$ cat config.mk
export PLATFORM = ihp-sg13g2
export DESIGN_NAME = alu_sequencer
export DESIGN_NICKNAME = d
export VERILOG_FILES = /design/src/rtl/alu_sequencer.sv
export SDC_FILE = /design/constraint.sdc
export NUM_CORES = 1
export LEC_CHECK = 0
export BUFFER_PORTS_ARGS = -buffer_cell sg13g2_buf_4
export CAP_MARGIN = 20
export CELL_PAD_IN_SITES_DETAIL_PLACEMENT = 0
export CELL_PAD_IN_SITES_GLOBAL_PLACEMENT = 1
export CORE_MARGIN = 24
export CORE_UTILIZATION = 42
export DETAILED_ROUTE_END_ITERATION = 7
export MAX_ROUTING_LAYER = Metal4
export PLACE_DENSITY_LB_ADDON = 0.1
export SLEW_MARGIN = 10
export SYNTH_ARGS = -nofsm -noshare
export SYNTH_HDL_FRONTEND = slang
export SYNTH_SLANG_ARGS = --single-unit
$ cat constraint.sdc
create_clock -name clk -period 2.2 [get_ports clk]
set_clock_uncertainty 0.2 [all_clocks]
set_input_delay 0.33 -clock clk [delete_from_list [all_inputs] [get_ports clk]]
set_output_delay 0.33 -clock clk [all_outputs]
set_load 0.05 [all_outputs]
$ cat src/rtl/alu_sequencer.sv
// Multi-cycle control sequencer for the 16-bit processor: fetch, decode, execute,
// data-memory handshake and register writeback, one instruction in flight.
module alu_sequencer #(
    parameter logic [15:0] RESET_PC = 16'h0000
) (
    input  logic        clk,
    input  logic        rst_n,
    output logic [15:0] imemAddr,
    input  logic [15:0] imemData,
    output logic [3:0]  rfRaddr1,
    output logic [3:0]  rfRaddr2,
    input  logic [15:0] rfRdata1,
    input  logic [15:0] rfRdata2,
    output logic        rfWe,
    output logic [3:0]  rfWaddr,
    output logic [15:0] rfWdata,
    output logic [3:0]  ALUselect,
    output logic [15:0] ALUin1,
    output logic [15:0] ALUin2,
    input  logic [15:0] ALUout,
    output logic        memReq,
    output logic        memWe,
    output logic [15:0] memAddr,
    output logic [15:0] memWdata,
    input  logic [15:0] memRdata,
    input  logic        memAck,
    output logic        halted,
    output logic        illegalOp,
    output logic [15:0] retired
);
    localparam int unsigned W = 16;
    localparam logic [3:0] OP_ADDI = 4'd5;
    localparam logic [3:0] OP_LI   = 4'd6;
    localparam logic [3:0] OP_LW   = 4'd7;
    localparam logic [3:0] OP_SW   = 4'd8;
    localparam logic [3:0] OP_BEQ  = 4'd9;
    localparam logic [3:0] OP_HALT = 4'd15;

    typedef enum logic [2:0] {
        S_FETCH, S_DECODE, S_EXECUTE, S_MEM, S_WRITEBACK, S_HALT
    } state_t;

    state_t       state, next_state;
    logic [W-1:0] pc, ir, opa, opb, result;
    logic [W-1:0] branch_off, in2_d;
    logic [3:0]   op, rd, fetch_op, sel_d;
    logic         illegal, mem_req_d, mem_we_d, rf_we_d, halted_d, illegal_d;

    assign op         = ir[15:12];
    assign rd         = ir[11:8];
    assign fetch_op   = imemData[15:12];
    assign illegal    = (op >= 4'd10) && (op <= 4'd14);
    assign branch_off = {{12{ir[3]}}, ir[3:0]};

    // Result, operand and instruction registers feed the outward buses directly.
    assign imemAddr = pc;
    assign rfWaddr  = rd;
    assign rfWdata  = result;
    assign memAddr  = result;
    assign memWdata = opb;
    assign ALUin1   = opa;

    always_ff @(posedge clk) begin
        if (!rst_n) state <= S_FETCH;
        else        state <= next_state;
    end

    always_comb begin
        next_state = state;
        case (state)
            S_FETCH:     next_state = S_DECODE;
            S_DECODE: begin
                if (illegal)              next_state = S_FETCH;
                else if (op == OP_HALT)   next_state = S_HALT;
                else                      next_state = S_EXECUTE;
            end
            S_EXECUTE: begin
                if (op == OP_BEQ)                        next_state = S_FETCH;
                else if (op == OP_LW || op == OP_SW)     next_state = S_MEM;
                else                                     next_state = S_WRITEBACK;
            end
            S_MEM: begin
                if (memAck) next_state = (op == OP_LW) ? S_WRITEBACK : S_FETCH;
            end
            S_WRITEBACK: next_state = S_FETCH;
            S_HALT:      next_state = S_HALT;
            default:     next_state = S_FETCH;
        endcase
    end

    // Next values of the registered control outputs, aligned with next_state.
    always_comb begin
        mem_req_d = (next_state == S_MEM);
        mem_we_d  = mem_req_d && (op == OP_SW);
        rf_we_d   = (next_state == S_WRITEBACK);
        halted_d  = (next_state == S_HALT);
        illegal_d = (state == S_DECODE) && illegal;
        sel_d     = ALUselect;
        in2_d     = ALUin2;
        if (state == S_DECODE) begin
            sel_d = (op <= OP_SW) ? op : 4'd0;
            case (op)
                OP_ADDI, OP_LW, OP_SW: in2_d = W'(ir[3:0]);
                OP_LI:                 in2_d = W'(ir[7:0]);
                default:               in2_d = rfRdata2;
            endcase
        end
    end

    always_ff @(posedge clk) begin
        if (!rst_n) begin
            memReq    <= 1'b0;
            memWe     <= 1'b0;
            rfWe      <= 1'b0;
            halted    <= 1'b0;
            illegalOp <= 1'b0;
            ALUselect <= 4'd0;
            ALUin2    <= '0;
        end else begin
            memReq    <= mem_req_d;
            memWe     <= mem_we_d;
            rfWe      <= rf_we_d;
            halted    <= halted_d;
            illegalOp <= illegal_d;
            ALUselect <= sel_d;
            ALUin2    <= in2_d;
        end
    end

    // Datapath: instruction, operands, result, PC and retire count.
    always_ff @(posedge clk) begin
        if (!rst_n) begin
            pc       <= RESET_PC;
            retired  <= '0;
            ir       <= '0;
            opa      <= '0;
            opb      <= '0;
            result   <= '0;
            rfRaddr1 <= 4'd0;
            rfRaddr2 <= 4'd0;
        end else begin
            case (state)
                S_FETCH: begin
                    ir       <= imemData;
                    rfRaddr1 <= imemData[7:4];
                    rfRaddr2 <= (fetch_op == OP_SW || fetch_op == OP_BEQ) ? imemData[11:8]
                                                                          : imemData[3:0];
                end
                S_DECODE: begin
                    opa <= rfRdata1;
                    opb <= rfRdata2;
                    if (illegal) begin
                        pc      <= pc + W'(1);
                        retired <= retired + W'(1);
                    end else if (op == OP_HALT) begin
                        retired <= retired + W'(1);
                    end
                end
                S_EXECUTE: begin
                    result <= ALUout;
                    if (op == OP_BEQ) begin
                        pc      <= (opa == opb) ? pc + W'(1) + branch_off : pc + W'(1);
                        retired <= retired + W'(1);
                    end
                end
                S_MEM: begin
                    if (memAck) begin
                        if (op == OP_LW) begin
                            result <= memRdata;
                        end else begin
                            pc      <= pc + W'(1);
                            retired <= retired + W'(1);
                        end
                    end
                end
                S_WRITEBACK: begin
                    pc      <= pc + W'(1);
                    retired <= retired + W'(1);
                end
                default: ;
            endcase
        end
    end
endmodule

## Word level (Yosys, flattened, before mapping)

Index checks and enable logic that the tools add are counted.

| operators by class | value |
|---|---|
| add/sub/neg operators | 3 |
| order comparisons | 3 |
| equality and inequality tests | 23 |
| mux-type cells | 25 |
| reductions and logical operators | 12 |

Operators with widths:

| kind | number |
|---|---|
| $mux 16 | 12 |
| $pmux 16 s4 | 2 |
| $pmux 16 s2 | 2 |
| $add 16x1->16 const B | 2 |
| $eq 4x4->1 const B | 5 |
| $mux 3 | 6 |
| $add 16x16->16 | 1 |
| $eq 16x16->1 | 1 |
| $pmux 3 s5 | 1 |
| $eq 3x3->1 const B | 4 |
| $eq 4x3->1 const B | 3 |
| $ne 2x2->1 const B | 5 |
| $reduce_and 5->1 | 2 |
| $eq 3x2->1 const B | 3 |
| $le 4x4->1 const B | 2 |
| $mux 4 | 2 |
| $ge 4x4->1 const B | 1 |
| $reduce_bool 4->1 | 1 |
| $eq 3x1->1 const B | 1 |
| $logic_and 1x1->1 | 3 |
| $logic_not 3->1 | 1 |
| $ne 3x3->1 const B | 1 |
| $reduce_and 3->1 | 1 |
| $reduce_or 3->1 | 1 |
| 2 further kinds | 3 |

| word-level totals | value |
|---|---|
| bits in registers | 132 |
| input bits | 83 |
| output and inout port bits | 133 |
| word-level logic and storage cells | 82 |

## Depth between registers and ports, before layout

Gate-level depths: netlist (run 1).

| depth | value |
|---|---|
| depth after elaboration | 7 |
| gate-level depth with buffers | 12 |
| mapped depth without buffers | 7 |

## Worst setup path after synthesis (run 1)

OpenSTA, ideal clock, no wires.

| timing path | value |
|---|---|
| kind | reg-to-reg |
| start | register pc[1], in the netlist imemAddr[1] |
| end | register pc[13], in the netlist imemAddr[13] |
| data arrival time | 1.683 ns |
| required time | 1.878 ns |
| setup slack | 0.195 ns |
| stages on the path, launching flop included | 11 |
| buffers on the path | 3 |
| clock period less this slack | 2.005 ns |
| path through | dfrbpq_1 -> buf_16 -> nand4_1 -> buf_4 -> nor4_2 -> nand2b_1 -> and3_1 -> buf_8 -> nand2_2 -> a221oi_1 -> mux2_1 |

| between the ends | value |
|---|---|
| word-level cells in the longest chain between the ends | 5 |
| elaborated cells on any way between the ends | 8 |
| those cells by class | add/sub: 2; mux: 6 |

RTL lines:

| what | line | RTL |
|---|---|---|
| start, declared | 44 | `logic [W-1:0] pc, ir, opa, opb, result;` |
| start signal, assigned | 153 | `pc <= pc + W'(1);` |
| start signal, assigned | 162 | `pc <= (opa == opb) ? pc + W'(1) + branch_off : pc + W'(1);` |
| start signal, assigned | 171 | `pc <= pc + W'(1);` |
| $add 16x1->16 (*) | -- |  |
| $add 16x16->16 | 162 |  |
| $mux 16 | 162 |  |
| $mux 16 | 161 | `if (op == OP_BEQ) begin` |
| $pmux 16 s4 (*) | 142 | `case (state)` |

Every way passes the cells marked *; elsewhere a longest branch is shown, timed or not. The select of a mux whose other input is x is not followed.
A chain may end at the register's enable or synchronous reset.

## Worst setup path in the final report (run 1)

| timing path | value |
|---|---|
| start | register pc[0], in the netlist imemAddr[0] |
| end | register pc[13], in the netlist imemAddr[13] |

The elaborated chain is that of the path after synthesis.

==> run_results.csv, run 1 <==
group,metric,value,unit
worst_setup_path,cpMostUsedCell,"a221oi_1",
worst_setup_path,reg2reg_to,"imemAddr[13]",
worst_setup_path,path_cells,"buf_1, o21ai_1, nand2_1, a221oi_1, and3_1, nand2_2, a221oi_1, mux2_1",
worst_setup_path,rr_worst_depth,8,
die,io_pins,216,
pwr,powerDensity,509,nW/um^2
pwr,ir_drop,7430,uV
clock_network,post_cts_resized,0,
worst_setup_path,end_kind,"flop",
cells_and_area,final_nets,1441,
logic_synthesis,synth_compound_area_share,12.8,%
logic_synthesis,synth-seq-cells,128,
worst_setup_path,arrival,2060,ps
worst_setup_path,path_class,"flop to flop",
drt,wl_per_cell,27.1,um
global_route,grt_pass1_vias,7946,
logic_synthesis,synth_comb_area_leader,"simple AND/OR/NAND/NOR gates",
min_path,hold_class,"input pin to flop",
cells_and_area,area_delta_synth_final,46.1,%
sta,setup_violations,0,
placement,pre_cts_slack,195,ps
worst_setup_path,path_buf_inv,1,
logic_synthesis,ys_types,36,
die,fp-row-count,47,
cells_and_area,diodes,0,
sta,fin_setup_tns,0,ps
cells_and_area,n_fill_cell,1665,
sta,slew_violations,0,
sta,rsz0062_at_grt,"false",
die,die_h,229,um
sta,drv_fanout,1,
logic_synthesis,synthTopCellsByArea,"dfrbpq_1, nand2_1, a21oi_1, nor2_1, buf_1",
global_route,gr-usage-all-layers,13.0,%
worst_setup_path,critPathMaxFanout,8,
worst_setup_path,slowest_stage,"and3_1",
logic_synthesis,synth.mux.area_fraction,2.24,%
cells_and_area,fin_area,20100,um^2
pwr,p_leak,915,nW
logic_synthesis,syn_area_per_cell,15.1,um^2
global_route,overflow,0,
clock_network,htreeDepth,5,
die,taps,0,
logic_synthesis,yosysWarnings,1,
logic_synthesis,synth-xor-area-share,3.27,%
sta,relSlewSlack,77.2,%
sta,period_share,91.6,%
drt,drc,0,
worst_setup_path,crit_family,"compound AO/OA/AOI/OAI gates",
cells_and_area,layout.area.seq,6270,um^2
logic_synthesis,synth_common_cells,"dfrbpq_1, nand2_1, nor2_1, buf_1, a21oi_1",
job,maxCapViolCount,0,
clock_network,root_buffer,"buf_8",
logic_synthesis,synth_largest_area_cell,"dfrbpq_1",
min_path,hold_depth,3,
clock_network,clockBufferDepth,3,
cells_and_area,finish.utilization,62.6,%
clock_network,tritoncts,"built",
drt,ant_nets,0,
pwr,power,10.3,mW
clock_network,cts.sink_count,128,
global_route,grt_pass1_wl,56200,um
logic_synthesis,synth_area,13800,um^2
min_path,worstHoldEndpoint,"memAddr[6]",
worst_setup_path,r2r-start,"imemAddr[0]",
drt,firstDrtPassIters,5,
worst_setup_path,reg2reg_slack,180,ps
cells_and_area,final_cells,1356,
die,core,32100,um^2
placement,placed_area,17600,um^2
outcome,failed_checks,"fanout limit",
drt,viasPerCell,5.51,
sta,final.setup.worst_slack,184,ps
drt,vias,7478,
drt,routed_wl,36800,um
die,die-area,52500,um^2
placement,dp.cells,1241,
logic_synthesis,ys.flop_type,"dfrbpq_1",
placement,hpwl,29200,um
min_path,worstHoldStart,"memRdata[6]",
global_route,antenna_found_initial,0,
sta,period_minus_slack,2020,ps
sta,max_freq,0.496,GHz
outcome,status,"finished, violations left",
clock_network,cts_buffers,49,
worst_setup_path,startpoint_type,"flop",
logic_synthesis,synth_simple_gate_area_share,28.1,%
clock_network,clock_latency,370,ps
logic_synthesis,yosysMostFrequentCell,"dfrbpq_1",
worst_setup_path,slowest_delay,270,ps
clock_network,path_clk_slew,20,ps
sta,worstMarginPinSlew,571,ps
die,die_w,229,um
placement,io_buffers,215,
die,start_util,42.9,%
logic_synthesis,synth_top_area_share,45.5,%
sta,hold_slack,22.8,ps
drt,first_iter_violations,374,
cells_and_area,multi_input_area,6390,um^2
global_route,grt_max_degree,17,
cells_and_area,drive_above_1_share,20.9,%
worst_setup_path,crit_required,2250,ps
logic_synthesis,yosysSeqAreaShare,45.5,%
logic_synthesis,netlist_instances,910,
placement,place_congestion,0.703,
sta,hold_violations,0,
-- state kept, by name, summed over array words and instances, names as in the netlist, 3 cells and up --
register	count
ALUin1	16
ALUin2	16
imemAddr	16
memAddr	16
memWdata	16
retired	16
ir	13
ALUselect	4
rfRaddr2	4
rfRaddr1	3
state	3
-- worst min-delay path, cell delays in order --
cell and delay, ps:
buf_4 60, a221oi_1 120, nor3_1 50
-- area by class of cell --
type                       count  share of cell area (%)
inverter                      15                   0.415
sequential                   128                    31.1
timing repair buffer         382                    24.6
clock buffer                  49                    7.47
tie                          128                    4.61
multi-input combinational    654                    31.8
-- metal layers --
layer	wire [um]	GRT usage, %
Metal2	18100	21.9
Metal3	17900	16.3
Metal4	741	0
Metal5	0	-
-- how the worst max path moves through the flow --
| stage | from | endpoint | slack (ps) | cells past startpoint |
|---|---|---|---|---|
| after floorplan | imemAddr[1] | imemAddr[13] | 200 | 10 |
| after global placement | memAck | retired[13] | 230 | 10 |
| final | imemAddr[0] | imemAddr[13] | 180 | 8 |
| after CTS | state[0] | memAddr[1] | 120 | 7 |
| after global routing | imemAddr[0] | imemAddr[13] | 60 | 8 |
| after detailed placement | memAck | retired[13] | 190 | 10 |
-- cells in the final DEF (no fill, tap or decap), drive strengths merged --
cell type	count
xor2	7
mux2	17
or4	5
nand2	106
nor2	84
xnor2	24
tiehi	128
a21o	4
a21oi	78
nand2b	21
buf	367
nor2b	30
o21ai	41
and3	12
a221oi	27
and4	9
nand3	21
or3	8
nor4	11
dlygate4sd3	64
or2	7
dfrbpq	128
nor3	39
nand3b	2
a22oi	22
inv	15
and2	57
nand4	22
-- power breakdown --
part	total [mW]	internal, mW	switching, mW
Combinational	3.18	1.21	1.97
Sequential	4.03	3.77	0.262
Clock	3.04	2.15	0.887
Total	10.3	7.13	3.12
-- timing repair --
action	in CTS	in global routing
endpoints found under the setup margin	0	2
setup buffers	0	2
endpoints found under the hold margin	59	0
hold buffers	64	0
-- kinds of logic (layout without fill, tap and decap cells) --
family / Yosys count / after routing
buffers and inverters: 127 / 446
other: 1 / 128
AOI/OAI and AO/OA: 172 / 172
xor gates and xnor gates: 31 / 31
muxes: 17 / 17
DFF: 128 / 128
and+or+nand+nor: 434 / 434
Note: power is estimated with default switching activity, not from simulation.
==> inputs of run 2 (changes only) <==
--- a/config.mk
+++ b/config.mk
@@ -10,7 +10,7 @@
 export CELL_PAD_IN_SITES_DETAIL_PLACEMENT = 0
 export CELL_PAD_IN_SITES_GLOBAL_PLACEMENT = 1
 export CORE_MARGIN = 24
-export CORE_UTILIZATION = 42
+export CORE_UTILIZATION = 38
 export DETAILED_ROUTE_END_ITERATION = 7
 export MAX_ROUTING_LAYER = Metal4
 export PLACE_DENSITY_LB_ADDON = 0.1
==> constraint.sdc (replaced) <==
create_clock -name clk -period 1.8 [get_ports clk]
set_clock_uncertainty 0.2 [all_clocks]
set_input_delay 0.27 -clock clk [delete_from_list [all_inputs] [get_ports clk]]
set_output_delay 0.27 -clock clk [all_outputs]
set_load 0.05 [all_outputs]
==> run 2 against run 1 <==
Compared with the run above: the run still ends with fanout limit unresolved; worst hold slack better by 61 ps; first-iteration DRC count is 18% lower; critical path depth is 1 lower; maximum frequency is 14% higher; global-route usage is 1.1 points lower; sequential cell count stayed put; die area is 8.3% higher; via count is 3.0% higher; clock power is 24% higher; utilization is 2.3 points lower; total power is 25% higher; worst setup slack worse by 150 ps; largest cell class unchanged.
==> run_results.csv, run 2 (synthesis gave the netlist of run 1 again) <==
group,metric,value,unit
pwr,power,12.9,mW
global_route,grt_pass1_wl,57400,um
clock_network,cts.sink_count,128,
global_route,grt_max_degree,17,
clock_network,tritoncts,"built",
pwr,power.switching,3.86,mW
placement,hpwl,29500,um
sta,period_minus_slack,1770,ps
worst_setup_path,critPathMaxFanout,7,
global_route,antenna_found_initial,0,
cells_and_area,final_common_cell,"buf_4",
sta,slew_violations,0,
sta,hold_violations,0,
worst_setup_path,reg2reg_to,"imemAddr[13]",
die,die_h,238,um
worst_setup_path,startpoint_type,"flop",
sta,worstMarginPinSlew,423,ps
die,start_util,39.1,%
sta,period_share,98.1,%
clock_network,path_clk_slew,20,ps
clock_network,root_buffer,"buf_8",
drt,ant_nets,0,
drt,routed_wl,37600,um
pwr,switching_share,30.0,%
drt,wl_per_cell,25.9,um
cells_and_area,area_delta_synth_final,54.2,%
die,io_pins,216,
worst_setup_path,reg2reg_slack,30,ps
min_path,worstHoldEndpoint,"memReq",
worst_setup_path,end_kind,"flop",
cells_and_area,final_cell_mix,"buf_4, buf_1, tiehi, nand2_1, dfrbpq_1",
drt,first_iter_violations,306,
pwr,ir_drop,28400,uV
worst_setup_path,rr_worst_depth,7,
sta,max_freq,0.566,GHz
outcome,failed_checks,"fanout limit",
die,fp-row-count,49,
worst_setup_path,path_class,"flop to flop",
cells_and_area,n_fill_cell,1902,
cells_and_area,drive_above_1_share,25.2,%
pwr,pwr-share-clk,29.3,%
worst_setup_path,crit_required,1840,ps
clock_network,clock_latency,370,ps
min_path,hold_class,"input pin to flop",
sta,final.setup.worst_slack,34.0,ps
global_route,grt_pass1_vias,8316,
pwr,power_frac_comb,32.3,%
sta,hold_slack,83.6,ps
outcome,status,"finished, violations left",
die,core,35200,um^2
die,die-area,56800,um^2
cells_and_area,final_nets,1529,
drt,firstDrtPassIters,4,
clock_network,clockBufferDepth,3,
drt,viasPerCell,5.31,
die,die_w,238,um
placement,place_congestion,0.749,
pwr,powerDensity,605,nW/um^2
job,maxCapViolCount,0,
sta,fin_setup_tns,0,ps
sta,drv_fanout,1,
cells_and_area,finish.utilization,60.3,%
sta,rsz0062_at_grt,"true",
min_path,worstHoldStart,"memAck",
cells_and_area,diodes,0,
placement,io_buffers,215,
global_route,gr-usage-all-layers,11.9,%
placement,pre_cts_slack,-13.4,ps
die,taps,0,
drt,drc,0,
global_route,overflow,0,
worst_setup_path,arrival,1810,ps
clock_network,htreeDepth,5,
clock_network,cts_buffers,49,
pwr,pwr-share-seq,38.4,%
pwr,p_leak,1040,nW
sta,relSlewSlack,83.1,%
pwr,p_int,9.00,mW
min_path,hold_depth,5,
drt,vias,7705,
worst_setup_path,r2r-start,"imemAddr[4]",
sta,setup_violations,0,
==> run 2: changes by cell type in the layout (fill, tap and decap cells not counted), sizes merged <==
cell	delta
dlygate4sd3	+18
buf	+78
==> run 2: per-layer routing <==
layer   wire [um]  up-vias  part of all wire, %  global-route usage, %
Metal1          -     4160                    -                      -
Metal2      18800     3469                   50                   19.7
Metal3      18400       76                   49                   15.2
Metal4        376        0                  1.0                      0
Metal5          0        -                    0                      -
==> run 2: worst max-delay path, stage by stage (launching register included) <==
cell and delay [ps]:
dfrbpq_1 230, and4_1 240, nand2_1 70, a221oi_1 220
and3_2 270, nand2_2 60, a221oi_1 160, mux2_1 190
==> run 2: final cells by class <==
class	count	area [um^2]	area share (%)
multi-input combinational	654	6460	30.4
tie	128	929	4.37
timing repair buffer	470	5860	27.6
inverter	15	83.5	0.393
sequential	128	6350	29.9
clock buffer	57	1560	7.35
==> run 2: how the worst max path moves through the flow <==
stage / from / to / slack [ps] / cells past startpoint
floorplan: imemAddr[2] / imemAddr[13] / -60 / 10
global placement: ALUin1[0] / imemAddr[11] / -8 / 9
detailed placement: ALUin1[0] / imemAddr[11] / -10 / 9
CTS: imemAddr[0] / imemAddr[5] / 1 / 8
global route: memWdata[14] / imemAddr[9] / -60 / 10
finish: imemAddr[4] / imemAddr[13] / 30 / 7
==> run 2: stage by stage <==
step	cells	cell area, um^2
after floorplan	1037	14800
after global placement	1295	18000
after detailed placement	1295	18000
after CTS	1435	21000
after global routing	1452	21200
final	1452	21200
==> run 2: power by group through the flow <==
| stage | combinational (mW) | sequential (mW) | clock [mW] |
|---|---|---|---|
| after global routing | 4.51 | 4.99 | 3.96 |
| final | 4.15 | 4.93 | 3.77 |
| after global placement | 3.89 | 4.95 | 0 |
| after detailed placement | 3.89 | 4.96 | 0 |
| after CTS | 4.08 | 4.94 | 3.81 |
| after floorplan | 1.91 | 5.53 | 0 |
==> run 2: timing repair <==
item / in CTS / in global routing
gates resized for setup: 2 / 33
setup buffers: 1 / 17
setup endpoints to repair: 7 / 47
pin swaps: 1 / 18
hold buffers: 82 / 0
endpoints found under the hold margin: 86 / 0
==> inputs of run 3 (changes only) <==
--- a/config.mk
+++ b/config.mk
@@ -8,9 +8,9 @@
 export BUFFER_PORTS_ARGS = -buffer_cell sg13g2_buf_4
 export CAP_MARGIN = 20
 export CELL_PAD_IN_SITES_DETAIL_PLACEMENT = 0
-export CELL_PAD_IN_SITES_GLOBAL_PLACEMENT = 1
+export CELL_PAD_IN_SITES_GLOBAL_PLACEMENT = 2
 export CORE_MARGIN = 24
-export CORE_UTILIZATION = 38
+export CORE_UTILIZATION = 31
 export DETAILED_ROUTE_END_ITERATION = 7
 export MAX_ROUTING_LAYER = Metal4
 export PLACE_DENSITY_LB_ADDON = 0.1
==> run 3 against run 2 <==
Compared with the run above: the run still ends with fanout limit unresolved; worst hold slack got worse by 4.8 ps; final cell count up 2.1%; cell area up 1.4%; via count increased by 0.56%; highest routed layer unchanged.
==> run_results.csv, run 3 (synthesis gave the netlist of run 1 again) <==
group,metric,value,unit
drt,wl_per_cell,26.9,um
clock_network,path_clk_slew,30,ps
sta,hold_violations,0,
cells_and_area,finish.utilization,49.2,%
worst_setup_path,path_cells,"buf_8, nand4_1, buf_2, buf_1, nor3_2, mux2_2, buf_1, and4_1, a22oi_1, a21o_1, nand4_1",
cells_and_area,drive_above_1_share,25.4,%
pwr,switching_share,30.3,%
worst_setup_path,path_buf_inv,4,
worst_setup_path,critPathMaxFanout,5,
clock_network,clock_latency,380,ps
global_route,antenna_found_initial,0,
worst_setup_path,worst-path-stages,11,
worst_setup_path,slowest_delay,230,ps
worst_setup_path,reg2reg_to,"imemAddr[15]",
pwr,pwr-share-seq,37.8,%
sta,max_freq,0.566,GHz
drt,firstDrtPassIters,4,
worst_setup_path,r2r-start,"imemAddr[0]",
cells_and_area,final_nets,1559,
worst_setup_path,path_class,"flop to flop",
global_route,gr-usage-all-layers,10.9,%
clock_network,htreeDepth,5,
cells_and_area,fin_area,21500,um^2
pwr,p_int,9.06,mW
pwr,power_frac_comb,33.1,%
pwr,power.switching,3.95,mW
die,die_w,259,um
worst_setup_path,reg2reg_slack,30,ps
die,taps,0,
pwr,ir_drop,34300,uV
die,core,43800,um^2
outcome,status,"finished, violations left",
sta,worstMarginPinSlew,411,ps
sta,period_share,98.1,%
worst_setup_path,crit_family,"simple AND/OR/NAND/NOR gates",
sta,final.setup.worst_slack,34.6,ps
cells_and_area,area_delta_synth_final,56.4,%
drt,routed_wl,39900,um
cells_and_area,final_cell_mix,"buf_4, buf_1, tiehi, nand2_1, dfrbpq_1",
global_route,overflow,0,
drt,first_iter_violations,306,
drt,viasPerCell,5.23,
outcome,failed_checks,"fanout limit",
cells_and_area,diodes,0,
drt,top_layer,"Metal4",
drt,ant_nets,0,
die,die-area,67000,um^2
clock_network,cts.sink_count,128,
worst_setup_path,rr_worst_depth,11,
worst_setup_path,slowest_stage,"mux2_2",
placement,place_congestion,0.668,
sta,relSlewSlack,83.6,%
sta,drv_fanout,1,
sta,setup_violations,0,
cells_and_area,final_common_cell,"buf_4",
die,io_pins,216,
worst_setup_path,end_kind,"flop",
placement,io_buffers,215,
global_route,grt_pass1_wl,59500,um
sta,slew_violations,0,
clock_network,cts_buffers,49,
pwr,pwr-share-clk,29.1,%
sta,period_minus_slack,1770,ps
cells_and_area,final_cells,1482,
job,maxCapViolCount,0,
die,die_h,259,um
sta,fin_setup_tns,0,ps
worst_setup_path,arrival,1800,ps
drt,wl_metal2,19900,um
min_path,hold_class,"input pin to flop",
drt,vias,7748,
clock_network,root_buffer,"buf_8",
global_route,grt_pass1_vias,8445,
pwr,p_leak,1550,nW
worst_setup_path,crit_required,1830,ps
placement,placed_area,18300,um^2
pwr,powerDensity,604,nW/um^2
worst_setup_path,startpoint_type,"flop",
worst_setup_path,crit_end,"imemAddr[15]",
clock_network,tritoncts,"built",
drt,routed-wl-metal4,380,um
drt,dr_wl_metal3,19600,um
die,fp-row-count,55,
clock_network,clockBufferDepth,3,
placement,hpwl,31600,um
placement,dp.cells,1319,
worst_setup_path,crit_path_start,"imemAddr[0]",
sta,rsz0062_at_grt,"true",
global_route,grt_max_degree,17,
die,start_util,31.5,%
placement,pre_cts_slack,-72.5,ps
drt,drc,0,
==> run 3: cell types whose count changed in the layout (fill, tap and decap cells not counted), moves of 2 or more <==
cell           previous run  this run
dfrbpq_1                 86        84
and2_2                    4         2
nand2_2                   3         5
dlygate4sd3_1            82        80
nand2_1                 103       101
dfrbpq_2                 42        44
buf_1                   145       169
and2_1                   53        55
buf_8                    34        42
==> run 3: routing by layer <==
| metal | track usage, % | vias up |
|---|---|---|
| Metal3 | 13.9 | 56 |
| Metal4 | 0 | 0 |
| Metal1 | - | 4208 |
| Metal5 | - | - |
| Metal2 | 17.8 | 3484 |
==> run 3: metrics by stage <==
| stage | power, mW | hold WS [ps] |
|---|---|---|
| floorplan | 7.43 | 81.2 |
| global route | 13.7 | 49.0 |
| global placement | 9.06 | 89.3 |
| detailed placement | 9.06 | 97.0 |
| finish | 13.0 | 78.8 |
| CTS | 13.1 | 59.8 |
==> run 3: layout make-up <==
| type | count | area (um^2) |
|---|---|---|
| Tie cell | 128 | 929 |
| Timing Repair Buffer | 500 | 6160 |
| Fill cell | 2641 | 22300 |
| Clock buffer | 57 | 1560 |
| Inverter | 15 | 85.3 |
| Multi-Input combinational cell | 654 | 6460 |
| Sequential cell | 128 | 6350 |
==> run 3: how the worst min path moves through the flow <==
stage / startpoint / end / slack [ps] / cells after the start
6_report: memAck / state[1] / 80 / 5
5_1_grt: memAck / memReq / 50 / 5
4_1_cts: memAck / state[1] / 60 / 5
3_5_place_dp: ALUselect[1] / ALUselect[1] / 100 / 2
3_3_place_gp: ALUselect[1] / ALUselect[1] / 90 / 2
2_1_floorplan: ir[10] / ir[10] / 80 / 2
==> run 3: power groups by stage <==
stage                     clock [mW]  sequential, mW  combinational [mW]
after floorplan                    0            5.53                1.91
after global placement             0            4.93                4.13
after detailed placement           0            4.95                4.11
after CTS                       3.86            4.92                4.31
after global routing            4.01            4.97                4.68
final                           3.79            4.91                4.30
==> run 3: worst min-delay path, stage by stage <==
cell      delay [ps]
buf_4             60
buf_1             80
inv_1             40
a221oi_1          70
nor2_1            70
==> run 3: what timing repair did <==
item | CTS | global route
resized for setup | 10 | 29
endpoints found under the hold margin | 84 | 0
hold buffers | 80 | 0
setup buffers | 3 | 23
pin swaps | 2 | 25
setup endpoints to repair | 14 | 38
